Note: the PDK is modified. The flow below ran on IHP SG13G2 with a modified .lib file, in which the cells' delays, pin capacitances and power were randomly rescaled. The results are therefore not those of the original IHP SG13G2. The other PDK files (.lef, .gds, wire RC) are unchanged.

<file path="config.mk">
export PLATFORM = ihp-sg13g2
export DESIGN_NAME = pool_ctrl
export DESIGN_NICKNAME = d
export VERILOG_FILES = /design/src/rtl/pool_pkg.sv /design/src/rtl/pool_wdog.sv /design/src/rtl/pool_ctrl.sv
export SDC_FILE = /design/constraint.sdc
export NUM_CORES = 1
export LEC_CHECK = 0
export ABC_AREA = 0
export BUFFER_PORTS_ARGS = -buffer_cell sg13g2_buf_2
export CAP_MARGIN = 25
export CORE_MARGIN = 22
export CORE_UTILIZATION = 50
export CTS_CLUSTER_DIAMETER = 80
export CTS_CLUSTER_SIZE = 7
export DETAILED_ROUTE_END_ITERATION = 8
export LIB_FILES = /design/modified/sg13g2_stdcell_typ_1p20V_25C.lib
export MAX_ROUTING_LAYER = Metal4
export PLACE_DENSITY = 0.85
export SLEW_MARGIN = 20
export SYNTH_ARGS = -nofsm -noshare
export SYNTH_HDL_FRONTEND = slang
export SYNTH_SLANG_ARGS = --single-unit
</file>
<file path="constraint.sdc">
create_clock -name clk -period 2.7 [get_ports clk]
set_clock_uncertainty 0.2 [all_clocks]
set_input_delay 0.27 -clock clk [delete_from_list [all_inputs] [get_ports clk]]
set_output_delay 0.27 -clock clk [all_outputs]
set_load 0.02 [all_outputs]
</file>
<file path="src/rtl/pool_pkg.sv">
// Shared types and constants for the average-pooling controller.
package pool_pkg;

   typedef enum logic [2:0] {
      StIdle,
      StFetch,
      StAccWait,
      StDivIssue,
      StDivWait,
      StOut
   } state_e;

   localparam logic [15:0] FP16_ZERO = 16'h0000;

endpackage

</file>
<file path="src/rtl/pool_wdog.sv">
// Response watchdog: counts wait cycles and flags when WAIT_MAX elapse without an answer.
module pool_wdog #(
   parameter int unsigned WAIT_MAX = 64
) (
   input  logic clk,
   input  logic rst_n,
   input  logic clear,
   input  logic enable,
   output logic expired
);

   localparam int unsigned CW = $clog2(WAIT_MAX + 1);
   localparam logic [CW-1:0] LAST = CW'(WAIT_MAX - 1);

   logic [CW-1:0] cnt_q, cnt_d;

   // Fires in the WAIT_MAX-th enabled cycle after the last clear.
   assign expired = enable && !clear && (cnt_q == LAST);

   always_comb begin
      cnt_d = cnt_q;
      if (clear) begin
         cnt_d = '0;
      end else if (enable && !expired) begin
         cnt_d = cnt_q + 1'b1;
      end
   end

   always_ff @(posedge clk or negedge rst_n) begin
      if (!rst_n) begin
         cnt_q <= '0;
      end else begin
         cnt_q <= cnt_d;
      end
   end

endmodule

</file>
<file path="src/rtl/pool_ctrl.sv">
// Average-pooling sequencer: streams window elements through the sacc unit, then issues one divide.
module pool_ctrl
   import pool_pkg::*;
#(
   parameter int unsigned CNT_W    = 9,
   parameter int unsigned WAIT_MAX = 64
) (
   input  logic             clk,
   input  logic             rst_n,
   input  logic             start,
   input  logic [CNT_W-1:0] cfg_count,
   output logic             busy,
   output logic             done,
   output logic             err,
   input  logic [15:0]      in_data,
   input  logic             in_valid,
   output logic             in_ready,
   output logic [15:0]      acc_tmp_sum,
   output logic [15:0]      acc_data,
   output logic             acc_data_ready,
   output logic             acc_div_en,
   input  logic             acc_pool_ready,
   input  logic [15:0]      acc_result,
   input  logic [15:0]      acc_result_div,
   output logic [15:0]      out_data,
   output logic             out_valid,
   input  logic             out_ready
);

   state_e           state_q, state_d;
   logic [CNT_W-1:0] remain_q, remain_d;
   logic [15:0]      sum_q, sum_d;
   logic [15:0]      out_data_q, out_data_d;
   logic [15:0]      acc_data_q, acc_data_d;
   logic [15:0]      acc_tmp_sum_q, acc_tmp_sum_d;
   logic             err_q, err_d;
   logic             done_q, done_d;
   logic             strobe_q, strobe_d;
   logic             wd_clear, wd_en, wd_expired;

   assign wd_en = (state_q == StAccWait) || (state_q == StDivWait);

   pool_wdog #(
      .WAIT_MAX (WAIT_MAX)
   ) u_wdog (
      .clk     (clk),
      .rst_n   (rst_n),
      .clear   (wd_clear),
      .enable  (wd_en),
      .expired (wd_expired)
   );

   always_comb begin
      state_d       = state_q;
      remain_d      = remain_q;
      sum_d         = sum_q;
      out_data_d    = out_data_q;
      acc_data_d    = acc_data_q;
      acc_tmp_sum_d = acc_tmp_sum_q;
      err_d         = err_q;
      done_d        = 1'b0;
      strobe_d      = 1'b0;
      wd_clear      = 1'b0;
      unique case (state_q)
         StIdle: begin
            if (start) begin
               if (cfg_count != '0) begin
                  remain_d = cfg_count;
                  sum_d    = FP16_ZERO;
                  err_d    = 1'b0;
                  state_d  = StFetch;
               end else begin
                  done_d = 1'b1;
               end
            end
         end
         StFetch: begin
            if (in_valid) begin
               acc_data_d    = in_data;
               acc_tmp_sum_d = sum_q;
               strobe_d      = 1'b1;
               remain_d      = remain_q - 1'b1;
               wd_clear      = 1'b1;
               state_d       = StAccWait;
            end
         end
         StAccWait: begin
            // A response wins over a same-cycle timeout.
            if (acc_pool_ready) begin
               sum_d   = acc_result;
               state_d = (remain_q != '0) ? StFetch : StDivIssue;
            end else if (wd_expired) begin
               err_d   = 1'b1;
               done_d  = 1'b1;
               state_d = StIdle;
            end
         end
         StDivIssue: begin
            acc_tmp_sum_d = sum_q;
            strobe_d      = 1'b1;
            wd_clear      = 1'b1;
            state_d       = StDivWait;
         end
         StDivWait: begin
            if (acc_pool_ready) begin
               out_data_d = acc_result_div;
               state_d    = StOut;
            end else if (wd_expired) begin
               err_d   = 1'b1;
               done_d  = 1'b1;
               state_d = StIdle;
            end
         end
         StOut: begin
            if (out_ready) begin
               done_d  = 1'b1;
               state_d = StIdle;
            end
         end
         default: state_d = StIdle;
      endcase
   end

   always_ff @(posedge clk or negedge rst_n) begin
      if (!rst_n) begin
         state_q       <= StIdle;
         remain_q      <= '0;
         sum_q         <= FP16_ZERO;
         out_data_q    <= FP16_ZERO;
         acc_data_q    <= FP16_ZERO;
         acc_tmp_sum_q <= FP16_ZERO;
         err_q         <= 1'b0;
         done_q        <= 1'b0;
         strobe_q      <= 1'b0;
      end else begin
         state_q       <= state_d;
         remain_q      <= remain_d;
         sum_q         <= sum_d;
         out_data_q    <= out_data_d;
         acc_data_q    <= acc_data_d;
         acc_tmp_sum_q <= acc_tmp_sum_d;
         err_q         <= err_d;
         done_q        <= done_d;
         strobe_q      <= strobe_d;
      end
   end

   assign busy           = (state_q != StIdle);
   assign in_ready       = (state_q == StFetch);
   assign out_valid      = (state_q == StOut);
   assign acc_div_en     = (state_q == StDivIssue) || (state_q == StDivWait);
   assign done           = done_q;
   assign err            = err_q;
   assign acc_data_ready = strobe_q;
   assign acc_data       = acc_data_q;
   assign acc_tmp_sum    = acc_tmp_sum_q;
   assign out_data       = out_data_q;

endmodule

</file>
<file path="ihp-sg13g2_excerpts/config.mk">
# Some lines of ihp-sg13g2/config.mk
# A value set with ?= is a default, which the design's own settings replace.
export DONT_USE_CELLS += \
sg13g2_lgcp_1 \
sg13g2_sighold \
sg13g2_slgcp_1 \
sg13g2_dfrbp_2
export CORE_MARGIN ?= 17.5
export PLACE_DENSITY ?= 0.65
export MIN_ROUTING_LAYER    ?= Metal2
export MAX_ROUTING_LAYER    ?= Metal5
</file>
<file path="ihp-sg13g2_excerpts/tech.lef">
# Some lines of ihp-sg13g2/lef/sg13g2_tech.lef
LAYER Metal1
  TYPE ROUTING ;
  DIRECTION HORIZONTAL ;
  PITCH 0.42 ;
  WIDTH 0.16 ;
END Metal1
LAYER Metal2
  TYPE ROUTING ;
  DIRECTION VERTICAL ;
  PITCH 0.48 ;
  WIDTH 0.20 ;
END Metal2
LAYER Metal3
  TYPE ROUTING ;
  DIRECTION HORIZONTAL ;
  PITCH 0.42 ;
  WIDTH 0.20 ;
END Metal3
LAYER Metal4
  TYPE ROUTING ;
  DIRECTION VERTICAL ;
  PITCH 0.48 ;
  WIDTH 0.20 ;
END Metal4
LAYER Metal5
  TYPE ROUTING ;
  DIRECTION HORIZONTAL ;
  PITCH 0.42 ;
  WIDTH 0.20 ;
END Metal5
# Some lines of ihp-sg13g2/lef/sg13g2_stdcell.lef
SITE CoreSite
  CLASS CORE ;
  SIZE 0.48 BY 3.78 ;
END CoreSite
</file>
<file path="ihp-sg13g2_excerpts/setRC.tcl">
# Some lines of ihp-sg13g2/setRC.tcl
# kohm/um and pF/um, for estimates until the routed wires are extracted.
set_layer_rc -layer Metal2 -resistance 2.53519E-03 -capacitance 1.69121E-04
set_layer_rc -layer Metal3 -resistance 1.54329E-03 -capacitance 1.82832E-04
set_layer_rc -layer Metal4 -resistance 6.31424E-04 -capacitance 1.66454E-04
set_layer_rc -layer Metal5 -resistance 6.84051E-04 -capacitance 8.57431E-05
set_wire_rc -signal -resistance 2.07259E-03 -capacitance 1.73072E-04
set_wire_rc -clock -resistance 2.48603E-03 -capacitance 1.44812E-04
</file>
<file path="ihp-sg13g2_excerpts/modified/cells.lib">
/* modified .lib (not the original values) */
/* Excerpt of the modified library that the flow read. It holds, for a selection of cell families,
   the type with the most total area after synthesis of the first run. Some cells of the worst setup
   path after synthesis of the first run are included. Some of that path's arcs have their delay
   table, with only the index points near the path's slews and loads. Of an arc's conditions, only
   those that set its delay on the path are kept. The other tables are samples, cut to their first
   index points. Other cells, attributes and tables are omitted. */
/* /design/modified/sg13g2_stdcell_typ_1p20V_25C.lib (modified) */
library (sg13g2_stdcell_typ_1p20V_25C) {
  delay_model : table_lookup;
  capacitive_load_unit (1,pf);
  leakage_power_unit : "1pW";
  time_unit : "1ns";
  voltage_unit : "1V";
  input_threshold_pct_fall : 50;
  input_threshold_pct_rise : 50;
  nom_voltage : 1.2;
  output_threshold_pct_fall : 50;
  output_threshold_pct_rise : 50;
  slew_lower_threshold_pct_fall : 20;
  slew_lower_threshold_pct_rise : 20;
  slew_upper_threshold_pct_fall : 80;
  slew_upper_threshold_pct_rise : 80;
  power_lut_template (POWER_7x7ds1) {
    variable_1 : input_transition_time;
    variable_2 : total_output_net_capacitance;
  }
  lu_table_template (TIMING_DELAY_7x7ds1) {
    variable_1 : input_net_transition;
    variable_2 : total_output_net_capacitance;
  }
  power_lut_template (passive_POWER_7x1ds1) {
    variable_1 : input_transition_time;
  }
  cell (sg13g2_a21oi_1) {
    area : 9.072;
    cell_leakage_power : 99.595;
    pin (Y) {
      direction : "output";
      function : "!((A1*A2)+B1)";
    }
    pin (A1) {
      direction : "input";
      capacitance : 0.00286322;
    }
    pin (A2) {
      direction : "input";
      capacitance : 0.00289702;
    }
    pin (B1) {
      direction : "input";
      capacitance : 0.00273438;
    }
  }
  cell (sg13g2_a22oi_1) {
    area : 10.8486;
    pin (Y) {
      direction : "output";
      function : "!((A1*A2)+(B1*B2))";
      timing () {
        related_pin : "B2";
        timing_sense : negative_unate;
        timing_type : combinational;
        when : "(A1 * !A2)";
        cell_rise (TIMING_DELAY_7x7ds1) {
          index_1 ("0.0186, 0.0966, 0.174");
          index_2 ("0.001, 0.0234");
          values ( \
            "0.0376351, 0.139595", \
            "0.0590731, 0.166823", \
            "0.0726881, 0.192784" \
          );
        }
      }
    }
    pin (A1) {
      direction : "input";
      capacitance : 0.00294843;
    }
    pin (A2) {
      direction : "input";
      capacitance : 0.00294091;
    }
    pin (B1) {
      direction : "input";
      capacitance : 0.00288598;
    }
    pin (B2) {
      direction : "input";
      capacitance : 0.00286462;
    }
  }
  cell (sg13g2_and3_1) {
    area : 12.7008;
    cell_leakage_power : 202.394;
    pin (X) {
      direction : "output";
      function : "(A*B*C)";
      timing () {
        related_pin : "A";
        timing_sense : positive_unate;
        timing_type : combinational;
        cell_rise (TIMING_DELAY_7x7ds1) {
          index_1 ("0.0186, 0.0966");
          index_2 ("0.001, 0.0234");
          values ( \
            "0.111476, 0.20523", \
            "0.150908, 0.245294" \
          );
        }
      }
    }
    pin (A) {
      direction : "input";
      capacitance : 0.00276393;
    }
    pin (B) {
      direction : "input";
      capacitance : 0.00274071;
    }
    pin (C) {
      direction : "input";
      capacitance : 0.0027495;
    }
  }
  cell (sg13g2_buf_4) {
    area : 14.5152;
    pin (X) {
      direction : "output";
      function : "A";
      timing () {
        related_pin : "A";
        timing_sense : positive_unate;
        timing_type : combinational;
        cell_rise (TIMING_DELAY_7x7ds1) {
          index_1 ("0.0186, 0.0966, 0.174");
          index_2 ("0.001, 0.0936");
          values ( \
            "0.0708627, 0.146472", \
            "0.112562, 0.189354", \
            "0.142069, 0.221334" \
          );
        }
      }
    }
    pin (A) {
      direction : "input";
      capacitance : 0.00348002;
    }
  }
  cell (sg13g2_buf_8) {
    area : 23.5872;
    cell_leakage_power : 519.518;
    pin (X) {
      direction : "output";
      function : "A";
    }
    pin (A) {
      direction : "input";
      capacitance : 0.00805183;
    }
  }
  cell (sg13g2_dfrbpq_1) {
    area : 48.9888;
    cell_leakage_power : 347.151;
    pin (Q) {
      direction : "output";
      function : "IQ";
      timing () {
        related_pin : "CLK";
        timing_sense : non_unate;
        timing_type : rising_edge;
        cell_rise (TIMING_DELAY_7x7ds1) {
          index_1 ("0.0186, 0.0966");
          index_2 ("0.001, 0.0234, 0.039");
          values ( \
            "0.117234, 0.166167, 0.198654", \
            "0.145412, 0.194776, 0.227351" \
          );
        }
      }
    }
    pin (CLK) {
      direction : "input";
      capacitance : 0.00276968;
      internal_power () {
        rise_power (passive_POWER_7x1ds1) {
          index_1 ("0.0186, 0.0966");
          values ( \
            "0.00994212, 0.00959445" \
          );
        }
      }
    }
    pin (D) {
      direction : "input";
      capacitance : 0.00141962;
    }
    pin (RESET_B) {
      direction : "input";
      capacitance : 0.00508666;
    }
    ff (IQ,IQN) {
      clear : "RESET_B'";
      clocked_on : "CLK";
      next_state : "D";
    }
  }
  cell (sg13g2_inv_1) {
    area : 5.4432;
    cell_leakage_power : 90.7246;
    pin (Y) {
      direction : "output";
      function : "!(A)";
      timing () {
        related_pin : "A";
        timing_sense : negative_unate;
        timing_type : combinational;
        cell_rise (TIMING_DELAY_7x7ds1) {
          index_1 ("0.0186, 0.0966, 0.174");
          index_2 ("0.001, 0.0234, 0.039");
          values ( \
            "0.0217986, 0.0899907, 0.135825", \
            "0.0422234, 0.135022, 0.182683", \
            "0.0524269, 0.170692, 0.223911" \
          );
        }
      }
    }
    pin (A) {
      direction : "input";
      capacitance : 0.00298215;
    }
  }
  cell (sg13g2_mux2_1) {
    area : 18.144;
    cell_leakage_power : 295.607;
    pin (X) {
      direction : "output";
      function : "(!S*A0)+(S*A1)";
      timing () {
        related_pin : "A0";
        timing_sense : positive_unate;
        timing_type : combinational;
        cell_rise (TIMING_DELAY_7x7ds1) {
          index_1 ("0.0186, 0.0966, 0.174");
          index_2 ("0.001, 0.0234, 0.039");
          values ( \
            "0.0645429, 0.122237, 0.158501", \
            "0.0935559, 0.151521, 0.187865", \
            "0.113299, 0.171994, 0.208454" \
          );
        }
      }
      internal_power () {
        related_pin : "S";
        rise_power (POWER_7x7ds1) {
          index_1 ("0.0186, 0.0966");
          index_2 ("0.001, 0.0234, 0.039");
          values ( \
            "0.008986, 0.0093628, 0.00939002", \
            "0.00889558, 0.00925326, 0.00931108" \
          );
        }
      }
    }
    pin (A0) {
      direction : "input";
      capacitance : 0.00219663;
    }
    pin (A1) {
      direction : "input";
      capacitance : 0.00227884;
    }
    pin (S) {
      direction : "input";
      capacitance : 0.00398974;
    }
  }
  cell (sg13g2_nand2_1) {
    area : 7.2576;
    cell_leakage_power : 58.4968;
    pin (Y) {
      direction : "output";
      function : "!(A*B)";
      timing () {
        related_pin : "B";
        timing_sense : negative_unate;
        timing_type : combinational;
        cell_fall (TIMING_DELAY_7x7ds1) {
          index_1 ("0.0186, 0.0966");
          index_2 ("0.001, 0.0234, 0.039");
          values ( \
            "0.0329572, 0.120485, 0.180347", \
            "0.0561127, 0.155156, 0.215756" \
          );
        }
      }
    }
    pin (A) {
      direction : "input";
      capacitance : 0.00308795;
    }
    pin (B) {
      direction : "input";
      capacitance : 0.00318659;
    }
  }
  cell (sg13g2_nor2_1) {
    area : 7.2576;
    cell_leakage_power : 90.3866;
    pin (Y) {
      direction : "output";
      function : "!(A+B)";
    }
    pin (A) {
      direction : "input";
      capacitance : 0.00252376;
    }
    pin (B) {
      direction : "input";
      capacitance : 0.00242282;
    }
  }
  cell (sg13g2_nor4_1) {
    area : 10.8864;
    pin (Y) {
      direction : "output";
      function : "!(A+B+C+D)";
      timing () {
        related_pin : "A";
        timing_sense : negative_unate;
        timing_type : combinational;
        cell_rise (TIMING_DELAY_7x7ds1) {
          index_1 ("0.0186, 0.0966");
          index_2 ("0.001, 0.0234");
          values ( \
            "0.092696, 0.306082", \
            "0.112929, 0.326938" \
          );
        }
      }
    }
    pin (A) {
      direction : "input";
      capacitance : 0.002479;
    }
    pin (B) {
      direction : "input";
      capacitance : 0.00249249;
    }
    pin (C) {
      direction : "input";
      capacitance : 0.00246703;
    }
    pin (D) {
      direction : "input";
      capacitance : 0.00235105;
    }
  }
  cell (sg13g2_o21ai_1) {
    area : 9.072;
    cell_leakage_power : 121.574;
    pin (Y) {
      direction : "output";
      function : "!((A1+A2)*B1)";
      timing () {
        related_pin : "B1";
        timing_sense : negative_unate;
        timing_type : combinational;
        when : "(!A1 * A2)";
        cell_rise (TIMING_DELAY_7x7ds1) {
          index_1 ("0.0186, 0.0966");
          index_2 ("0.001, 0.0234");
          values ( \
            "0.03722, 0.147485", \
            "0.0709886, 0.209104" \
          );
        }
      }
      internal_power () {
        related_pin : "B1";
        rise_power (POWER_7x7ds1) {
          index_1 ("0.0186, 0.0966");
          index_2 ("0.001, 0.0234");
          values ( \
            "0.00146722, 0.00191215", \
            "0.00133435, 0.00170767" \
          );
        }
      }
    }
    pin (A1) {
      direction : "input";
      capacitance : 0.00313554;
    }
    pin (A2) {
      direction : "input";
      capacitance : 0.00310676;
    }
    pin (B1) {
      direction : "input";
      capacitance : 0.00298496;
    }
  }
  cell (sg13g2_or3_1) {
    area : 12.7008;
    cell_leakage_power : 81.6884;
    pin (X) {
      direction : "output";
      function : "(A+B+C)";
      timing () {
        related_pin : "A";
        timing_sense : positive_unate;
        timing_type : combinational;
        cell_rise (TIMING_DELAY_7x7ds1) {
          index_1 ("0.0186, 0.0966");
          index_2 ("0.001, 0.0234");
          values ( \
            "0.060683, 0.124265", \
            "0.0991155, 0.163068" \
          );
        }
      }
    }
    pin (A) {
      direction : "input";
      capacitance : 0.00262017;
    }
    pin (B) {
      direction : "input";
      capacitance : 0.00255291;
    }
    pin (C) {
      direction : "input";
      capacitance : 0.00242711;
    }
  }
  cell (sg13g2_xnor2_1) {
    area : 14.5152;
    cell_leakage_power : 237.616;
    pin (Y) {
      direction : "output";
      function : "!(A^B)";
      timing () {
        related_pin : "A";
        timing_sense : non_unate;
        timing_type : combinational;
        cell_rise (TIMING_DELAY_7x7ds1) {
          index_1 ("0.0186, 0.0966, 0.174");
          index_2 ("0.001, 0.0234, 0.039");
          values ( \
            "0.0543961, 0.186415, 0.276347", \
            "0.0819378, 0.218583, 0.308879", \
            "0.0990472, 0.246367, 0.337443" \
          );
        }
      }
    }
    pin (A) {
      direction : "input";
      capacitance : 0.00416012;
    }
    pin (B) {
      direction : "input";
      capacitance : 0.00376535;
    }
  }
}
</file>
Results with the modified .lib:
Use of the excerpt's cells after synthesis of the first run
Instances and area
  dfrbpq_1: number 86, total area 4213.0 um^2
  mux2_1: number 48, total area 870.9 um^2
  o21ai_1: number 33, total area 299.4 um^2
  nand2_1: number 41, total area 297.6 um^2
  buf_8: number 7, total area 165.1 um^2
  a21oi_1: number 12, total area 108.9 um^2
  nor2_1: number 11, total area 79.8 um^2
  a22oi_1: number 6, total area 65.1 um^2
  inv_1: number 10, total area 54.4 um^2
  nor4_1: number 4, total area 43.5 um^2
  buf_4: number 2, total area 29.0 um^2
  and3_1: number 2, total area 25.4 um^2
  or3_1: number 2, total area 25.4 um^2
  xnor2_1: number 1, total area 14.5 um^2
  other types (17): number 58, total area 622.3 um^2
  total: number 323, total area 6914.5 um^2

Cell delays on the worst setup path before layout of the first run
Ideal clock, no wire load.
Launch
  path kind: input to register
  input arrival: 0.2700 ns
Arc by arc
  nor4_1: timing arc A->Y, edge in and out fall->rise, input transition 0.0000 ns, fanout 1, load capacitance 0.0033 pF, cell delay 0.1101 ns
  nand3_1: timing arc B->Y, edge in and out rise->fall, input transition 0.0946 ns, fanout 6, load capacitance 0.0165 pF, cell delay 0.1671 ns
  a22oi_1: timing arc B2->Y, edge in and out fall->rise, input transition 0.1504 ns, fanout 1, load capacitance 0.0036 pF, cell delay 0.0822 ns
  buf_4: timing arc A->X, edge in and out rise->rise, input transition 0.0646 ns, fanout 5, load capacitance 0.0312 pF, cell delay 0.1204 ns
  buf_8: timing arc A->X, edge in and out rise->rise, input transition 0.0493 ns, fanout 10, load capacitance 0.0331 pF, cell delay 0.0834 ns
  nand2_1: timing arc B->Y, edge in and out rise->fall, input transition 0.0312 ns, fanout 1, load capacitance 0.0029 pF, cell delay 0.0443 ns
  o21ai_1: timing arc B1->Y, edge in and out fall->rise, input transition 0.0288 ns, fanout 1, load capacitance 0.0014 pF, cell delay 0.0437 ns
End of the path
  arrival time: 0.9211 ns
  data required time: 2.3990 ns
  slack: 1.4779 ns

Results with the modified .lib:
==> metrics, run 1 <==
worst-path maximum fanout=8; IO Pins=118; Metal4 Wirelength=652 µm; Die Wd=162 µm; Cell variety after synth=31; CTS Sinks=86; worst-skew pair later-pin latency=0.33 ns; CTS tree=built; min Tclk post-route=1.89 ns; startpoint types=input port; crit-path cells=dlygate4sd3_1, buf_2, nor4_1, nand3_1, a22oi_1, buf_1, buf_1, nand2_1, o21ai_1; total routed wirelength=16,100 µm; share of cells above drive strength 1=0.261; Num CTS Buffers=17; Tightest Pin Transition=0.281 ns; post-route ant nets=0; first-pass GRT wire length=24,400 µm; yosys warns=1; Max IR drop VDD=8.25 mV; clock root buffer=buf_4; total number of vias=3,248; Post-CTS Resized=0; Sum Neg Setup Slack=0 ns; First-pass DRT Iterations=4; worst hold path type=input port to register; Area Growth Syn to Fin=35.4%; Worst R2R Setup Slack=1.03 ns; placed instance count=455; Final HPWL DP=11,300 µm; Crit-path slowest cell=dlygate4sd3_1; initial core utilization=0.521; clk buf depth=2; Cell Area, Synth=6910 µm²; Critical Path AT=1.91 ns; H-Tree Level Count=4; hold_sp=cfg_count[4]; Pleak=254 nW; GRT Util Overall=0.117; Avg Cell Area, Syn=21.4 µm²; most common cell after layout, fill and taps aside=buf_2; Synth area leader=dfrbpq_1; max incr delay on CP=0.36 ns; worst reg-to-reg path cell count=8; GP Congestion=0.737; Core Area=13,300 µm²; Synth Instances=323; total grt overflow=0; Via density=6.00; CP Class=input port to register; status=complete, but fails checks; syn_nets=386; final period utilization=0.699; Fin. Hold Viols=0; ranking of synthesized cells by area=dfrbpq_1 (61%), mux2_1 (13%), o21ai_1 (4.3%), nand2_1 (4.3%), buf_8 (2.4%); DIE AREA=26,100 µm²; final cell count without fillers=541; CP required=2.72 ns; max-fanout violation count=1; Achievable Freq=530 MHz; failing checks=max-fanout violations; Initial DRC Count=235; number of antenna diodes=0; Die Y=162 µm; Nets=596; Metal3 WL=6400 µm; Synth top area share=0.609; Cells on Worst Hold Path=3; Pwr Density=498 nW/µm²; most frequent cells in the layout=buf_2 (118), dfrbpq_1 (86), dlygate4sd3_1 (59); CP most frequent cell=buf_1; sequential share of the synthesized area=0.609; R2R Path End=sum_q[10]$_DFFE_PN0P_; number of remaining DRC errors=0; clock slew at reported path FFs=0.04 ns; CTS Hold Bufs=59; Final Core Density=0.705; Post-CTS Setup Bufs=0; Setup crit end kind=register; final slew viol count=0; Worst Hold End=remain_q[4]$_DFFE_PN0P_; number of global-route vias before repair=3,342; FP Rows=30; buffers added on ports=117; pin count of the biggest net entering global routing=17; worst r2r src=state_q[0]$_DFFE_PN0P_; Avg WL per Cell=29.8 µm; Max-Cap Viols=0; # setup viols final=0; tap cells=0; initial antenna violation count=0; Yosys reg bits=86; Slew headroom=0.888; Metal2 Routed Length=9090 µm; RSZ-0062 raised after global routing=no
==> state kept, by name (all words and copies together) (netlist names) <==
register	cells
acc_data	16
sum_q	16
acc_tmp_sum	16
state_q	3
err	1
done	1
u_wdog.cnt_q	7
acc_data_ready	1
out_data	16
remain_q	9
==> per-layer routing <==
layer,track usage,up-vias,share of wire
Metal2,0.233,1523,0.56
Metal1,-,1633,-
Metal4,0.00298,0,0.040
Metal3,0.116,92,0.40
Metal5,-,-,0
==> Yosys cell counts <==
cell type and number:
or3_1 2, inv_1 10, buf_8 7, inv_2 1, a21o_1 6, dfrbpq_1 86, nand3_1 8, buf_4 2
mux2_1 48, a21oi_1 12, xor2_1 1, nor4_1 4, and2_1 2, buf_2 3, nor2b_1 5, nor4_2 2
nor2_2 1, nor2_1 11, nand4_1 7, and4_1 1, xnor2_1 1, nand2b_1 1, nor3_2 2, nor3_1 8
o21ai_1 33, buf_1 4, a22oi_1 6, or2_1 1, and3_1 2, nand3b_1 5, nand2_1 41
==> critical path, delay by kind of cell <==
| family | cells | cell delay [ns] |
|---|---|---|
| buffers and inverters | 4 | 0.84 |
| AND/OR/NAND/NOR | 3 | 0.47 |
| AO/OA/AOI/OAI | 2 | 0.32 |
==> worst max-delay path by stage <==
| stage | start | depth (start not counted) | to |
|---|---|---|---|
| floorplan | cfg_count[4] | 7 | sum_q[0]$_DFFE_PN0P_ |
| global placement | cfg_count[4] | 8 | sum_q[15]$_DFFE_PN0P_ |
| detailed placement | cfg_count[4] | 8 | sum_q[10]$_DFFE_PN0P_ |
| CTS | cfg_count[3] | 9 | sum_q[9]$_DFFE_PN0P_ |
| global route | cfg_count[3] | 9 | sum_q[10]$_DFFE_PN0P_ |
| finish | cfg_count[3] | 9 | sum_q[10]$_DFFE_PN0P_ |
==> power by group <==
group / internal (mW) / switching, mW / total, mW
combinational: 0.678 / 0.772 / 1.45
sequential: 2.20 / 0.209 / 2.41
clock: 0.476 / 0.324 / 0.800
==> kinds of logic after synthesis <==
group / after synthesis / synth area share
AOI/OAI and AO/OA: 57 / 0.0795
xor gates and xnor gates: 2 / 0.00420
buffers and inverters: 27 / 0.0451
DFF: 86 / 0.609
muxes: 48 / 0.126
and+or+nand+nor: 103 / 0.136
==> per-stage QoR <==
stage	hold slack (ns)	power [mW]	area, µm²	worst slack [ns]
5_1_grt	0.0116	4.87	9360	0.730
3_3_place_gp	0.0133	3.71	7950	0.972
6_report	0.00317	4.66	9360	0.814
4_1_cts	0.000126	4.65	9360	0.864
2_1_floorplan	0.00357	3.33	6910	1.48
3_5_place_dp	0.0178	3.77	7950	0.911
==> layout make-up <==
cell class	count	area [µm²]
fillers	564	3920
clock buffers	17	392
flip-flops and latches	86	4210
multi-input cells	210	2390
repair buffers	207	2250
inverters	11	61.7
clock inverters	10	54.4
Note: power is estimated with default switching activity, not from simulation.
==> inputs of run 2 (changes only) <==
- clock period: 2.7 -> 1.95 ns (I/O delays scaled with it)
Results with the modified .lib:
==> run 2 against run 1 <==
Effect of this change:
- the flow still finishes with violations (max-fanout violations)
- die area unchanged
- sequential share of layout area shrank 0.64 points
- clock power increased by 38%
- global-route usage is 0.20 points lower
- critical path depth fell by 3
- via count up 2.6%
- non-clock buffer count is 12 higher
- design area increased by 1.4%
- routed wire length down 2.1%
- utilization rose by 1.0 points
- sequential power rose by 38%
- worst hold slack improved by 0.021 ns
- critical path type is now register to primary output
- largest power group unchanged
==> metrics, run 2 (synthesis results as in run 1) <==
status=complete, but fails checks; failing checks=max-fanout violations; # setup viols final=0; total routed wirelength=15,800 µm; Final HPWL DP=11,400 µm; Die Y=162 µm; most common cell after layout, fill and taps aside=buf_2; Clock power frac=0.170; worst-path maximum fanout=8; Max IR drop VDD=7.74 mV; R2R Path End=acc_tmp_sum[2]$_DFFE_PN0P_; Achievable Freq=635 MHz; placed instance count=462; First-pass DRT Iterations=4; Metal2 Routed Length=8930 µm; clock slew at reported path FFs=0.03 ns; CP startpoint=state_q[2]$_DFFE_PN0P_; Sw Share=0.276; number of global-route vias before repair=3,410; Worst R2R Setup Slack=0.42 ns; Metal3 WL=6540 µm; number of antenna diodes=0; Sum Neg Setup Slack=0 ns; Tightest Pin Transition=0.447 ns; clock root buffer=buf_4; tap cells=0; H-Tree Level Count=4; Setup crit end kind=primary output; buffers added on ports=117; total number of vias=3,332; CP Class=register to primary output; clk buf depth=2; GP Congestion=0.739; CTS tree=built; startpoint types=register; GRT Util Overall=0.115; first-pass GRT wire length=24,200 µm; Nets=608; Metal4 Wirelength=335 µm; Pleak=248 nW; sequential power share=0.514; DIE AREA=26,100 µm²; max-fanout violation count=1; Die Wd=162 µm; P_sw=1.78 mW; worst reg-to-reg path cell count=5; Core Area=13,300 µm²; IO Pins=118; Slew headroom=0.822; most frequent cells in the layout=buf_2 (119), dfrbpq_1 (86), dlygate4sd3_1 (64); Num CTS Buffers=17; number of remaining DRC errors=0; Area Growth Syn to Fin=37.3%; post-route ant nets=0; Via density=6.03; Pwr Density=680 nW/µm²; Critical Path AT=1.18 ns; worst r2r src=state_q[0]$_DFFE_PN0P_; crit path to=in_ready; min Tclk post-route=1.58 ns; Int Pwr=4.67 mW; initial antenna violation count=0; final cell count without fillers=553; RSZ-0062 raised after global routing=no; initial core utilization=0.521; worst hold path type=register to register; total grt overflow=0; final slew viol count=0; worst-skew pair later-pin latency=0.32 ns; Fin. Hold Viols=0; final period utilization=0.808; share of cells above drive strength 1=0.257; Max-Cap Viols=0; CP required=1.55 ns; CTS Sinks=86; pin count of the biggest net entering global routing=17; Avg WL per Cell=28.6 µm; fillers=555; Logic pwr share=0.316; Initial DRC Count=193; FP Rows=30
==> run 2: final cells by class <==
type | count | area (µm²) | share of cell area
timing repair buffer | 219 | 2390 | 0.251
sequential | 86 | 4210 | 0.444
multi-input combinational | 210 | 2390 | 0.252
clock buffer | 17 | 392 | 0.0413
inverter | 11 | 61.7 | 0.00650
clock inverter | 10 | 54.4 | 0.00573
==> run 2: per-stage QoR <==
step           utilization  hold WS (ns)  instance area, µm²  total power [mW]  setup slack, ns
2_1_floorplan            -       0.00357                6910              4.61            0.803
3_3_place_gp         0.603        0.0140                8010              5.16            0.506
3_5_place_dp         0.603        0.0196                8010              5.24            0.451
4_1_cts              0.715        0.0267                9500              6.45            0.366
5_1_grt              0.715        0.0425                9500              6.76            0.270
6_report             0.715        0.0242                9500              6.45            0.374
==> run 2: worst min-delay path by stage <==
stage          slack (ns)                          end                        start  cells past startpoint
3_3_place_gp         0.01      remain_q[5]$_DFFE_PN0P_      remain_q[5]$_DFFE_PN0P_                      2
5_1_grt              0.04              err$_DFFE_PN0P_              err$_DFFE_PN0P_                      2
4_1_cts              0.03  u_wdog.cnt_q[5]$_DFFE_PN0P_  u_wdog.cnt_q[5]$_DFFE_PN0P_                      2
6_report             0.02  u_wdog.cnt_q[5]$_DFFE_PN0P_  u_wdog.cnt_q[5]$_DFFE_PN0P_                      2
3_5_place_dp         0.02  u_wdog.cnt_q[5]$_DFFE_PN0P_  u_wdog.cnt_q[5]$_DFFE_PN0P_                      2
2_1_floorplan       0.004      remain_q[5]$_DFFE_PN0P_      remain_q[5]$_DFFE_PN0P_                      2
==> run 2: critical path, stage by stage, from the launching register on <==
cell      delay (ns)
dfrbpq_1        0.13
buf_1           0.14
nor2_2          0.09
nand2_1         0.14
inv_2           0.07
buf_1           0.15
buf_2           0.14
==> run 2: repair_timing <==
| item | CTS | global route |
|---|---|---|
| setup buffers | 0 | 0 |
| endpoints found under the hold margin | 66 | 0 |
| resized for setup | 0 | 0 |
| hold buffers | 64 | 0 |
==> run 2: routing by layer <==
metal | part of all wire | global-route usage
Metal2 | 0.56 | 0.223
Metal3 | 0.41 | 0.120
Metal5 | 0 | -
Metal4 | 0.021 | 0.00105
==> run 2: power by group through the flow <==
stage	Sequential (mW)	Clock (mW)	Combinational [mW]
after global routing	3.37	1.18	2.21
final	3.32	1.10	2.04
after floorplan	3.54	0	1.08
after global placement	3.30	0	1.86
after CTS	3.30	1.11	2.03
after detailed placement	3.33	0	1.91
==> inputs of run 3 (changes only) <==
- clock period: 1.95 -> 1.6 ns (I/O delays scaled with it)
Results with the modified .lib:
==> run 3 against run 2 <==
Effect of this change:
- the flow still finishes with violations (max-fanout violations)
- setup slack got worse by 0.29 ns
- sequential power increased by 22%
- global-route usage increased by 0.74 points
- clock power increased by 22%
- first-iteration DRC count increased by 7.8%
- power increased by 24%
- largest cell class unchanged
- largest power group unchanged
==> metrics, run 3 (synthesis results as in run 1) <==
Die Wd=162 µm; worst hold path type=register to register; clock root buffer=buf_4; worst-skew pair later-pin latency=0.32 ns; GRT Util Overall=0.123; post-route ant nets=0; placed inst area=8110 µm²; Avg WL per Cell=29.8 µm; total routed wirelength=16,900 µm; startpoint types=input port; most common cell after layout, fill and taps aside=buf_2; number of remaining DRC errors=0; pin count of the biggest net entering global routing=17; tap cells=0; Sum Neg Setup Slack=0 ns; Max IR drop VDD=9.99 mV; GP Congestion=0.728; number of global-route vias before repair=3,470; H-Tree Level Count=4; clk buf depth=2; total grt overflow=0; Slew headroom=0.821; min Tclk post-route=1.52 ns; IO Pins=118; status=complete, but fails checks; Initial DRC Count=208; initial antenna violation count=0; clock slew at reported path FFs=0.03 ns; Final HPWL DP=11,800 µm; Tightest Pin Transition=0.449 ns; # setup viols final=0; DIE AREA=26,100 µm²; Fin. Hold Viols=0; CP required=1.60 ns; max-fanout violation count=1; initial core utilization=0.521; Critical Path AT=1.52 ns; final slew viol count=0; fin area=9660 µm²; Via density=5.90; First-pass DRT Iterations=4; buffers added on ports=117; FP Rows=30; Core Area=13,300 µm²; fillers=523; Setup crit end kind=register; Max-Cap Viols=0; CTS tree=built; Die Y=162 µm; Pleak=245 nW; CTS Sinks=86; final period utilization=0.948; share of cells above drive strength 1=0.261; total number of vias=3,342; number of antenna diodes=0; worst-path maximum fanout=6; first-pass GRT wire length=25,500 µm; Pwr Density=828 nW/µm²; Nets=621; CP Class=input port to register; failing checks=max-fanout violations; Achievable Freq=659 MHz; RSZ-0062 raised after global routing=no; most frequent cells in the layout=buf_2 (121), dfrbpq_1 (86), dlygate4sd3_1 (65); Num CTS Buffers=17; Area Growth Syn to Fin=39.6%
run 3: final timing paths:
| path | from | to | slack, ns | depth (start not counted) |
|---|---|---|---|---|
| worst max-delay path | cfg_count[3] | sum_q[10]$_DFFE_PN0P_ | 0.08 | 9 |
| worst min-delay path | remain_q[5]$_DFFE_PN0P_ | remain_q[5]$_DFFE_PN0P_ | 0.02 | 2 |
| worst max register to register | u_wdog.cnt_q[2]$_DFFE_PN0P_ | done$_DFF_PN0_ | 0.10 | 6 |
| worst min register to register | remain_q[5]$_DFFE_PN0P_ | remain_q[5]$_DFFE_PN0P_ | 0.02 | 2 |
| max in group asynchronous | rst_n | u_wdog.cnt_q[6]$_DFFE_PN0P_ | 0.23 | 6 |
| min in group asynchronous | rst_n | acc_data[10]$_DFFE_PN0P_ | 0.21 | 2 |
run 3: power breakdown:
| part | internal (mW) | switching, mW |
|---|---|---|
| clock | 0.803 | 0.540 |
| sequential | 3.72 | 0.348 |
| combinational | 1.24 | 1.35 |
| total | 5.75 | 2.24 |
run 3: per-stage QoR:
stage	utilization	worst slack, ns	cells	hold WS, ns	total power [mW]
6_report	0.727	0.0831	566	0.0241	7.99
5_1_grt	0.727	0.00209	566	0.0374	8.35
4_1_cts	0.724	0.0415	562	0.0235	7.95
2_1_floorplan	-	0.487	323	0.00357	5.62
3_3_place_gp	0.610	0.198	468	0.0139	6.34
3_5_place_dp	0.611	0.145	470	0.0162	6.46
run 3: worst max-delay path: stages:
cell	delay (ns)
dlygate4sd3_1	0.37
buf_2	0.08
nor4_1	0.14
nand3_1	0.13
a22oi_1	0.14
buf_1	0.17
buf_1	0.15
nand2_1	0.09
o21ai_1	0.09
run 3: area by class of cell:
class | instances | area, µm² | share of cell area
timing repair buffer | 232 | 2540 | 0.263
inverter | 11 | 61.7 | 0.00639
clock buffer | 17 | 392 | 0.0406
clock inverter | 10 | 54.4 | 0.00564
sequential | 86 | 4210 | 0.436
multi-input combinational | 210 | 2390 | 0.248
run 3: what timing repair did:
action	4_1_cts	5_1_grt
endpoints found under the hold margin	73	0
endpoints found under the setup margin	0	3
setup buffers	0	4
hold buffers	65	0
gates resized for setup	0	2
run 3: metal layers:
layer | track usage | vias to the layer above | wire length (µm)
Metal1 | - | 1689 | -
Metal2 | 0.248 | 1548 | 9750
Metal3 | 0.117 | 105 | 6430
Metal4 | 0.00421 | 0 | 692
Metal5 | - | - | 0
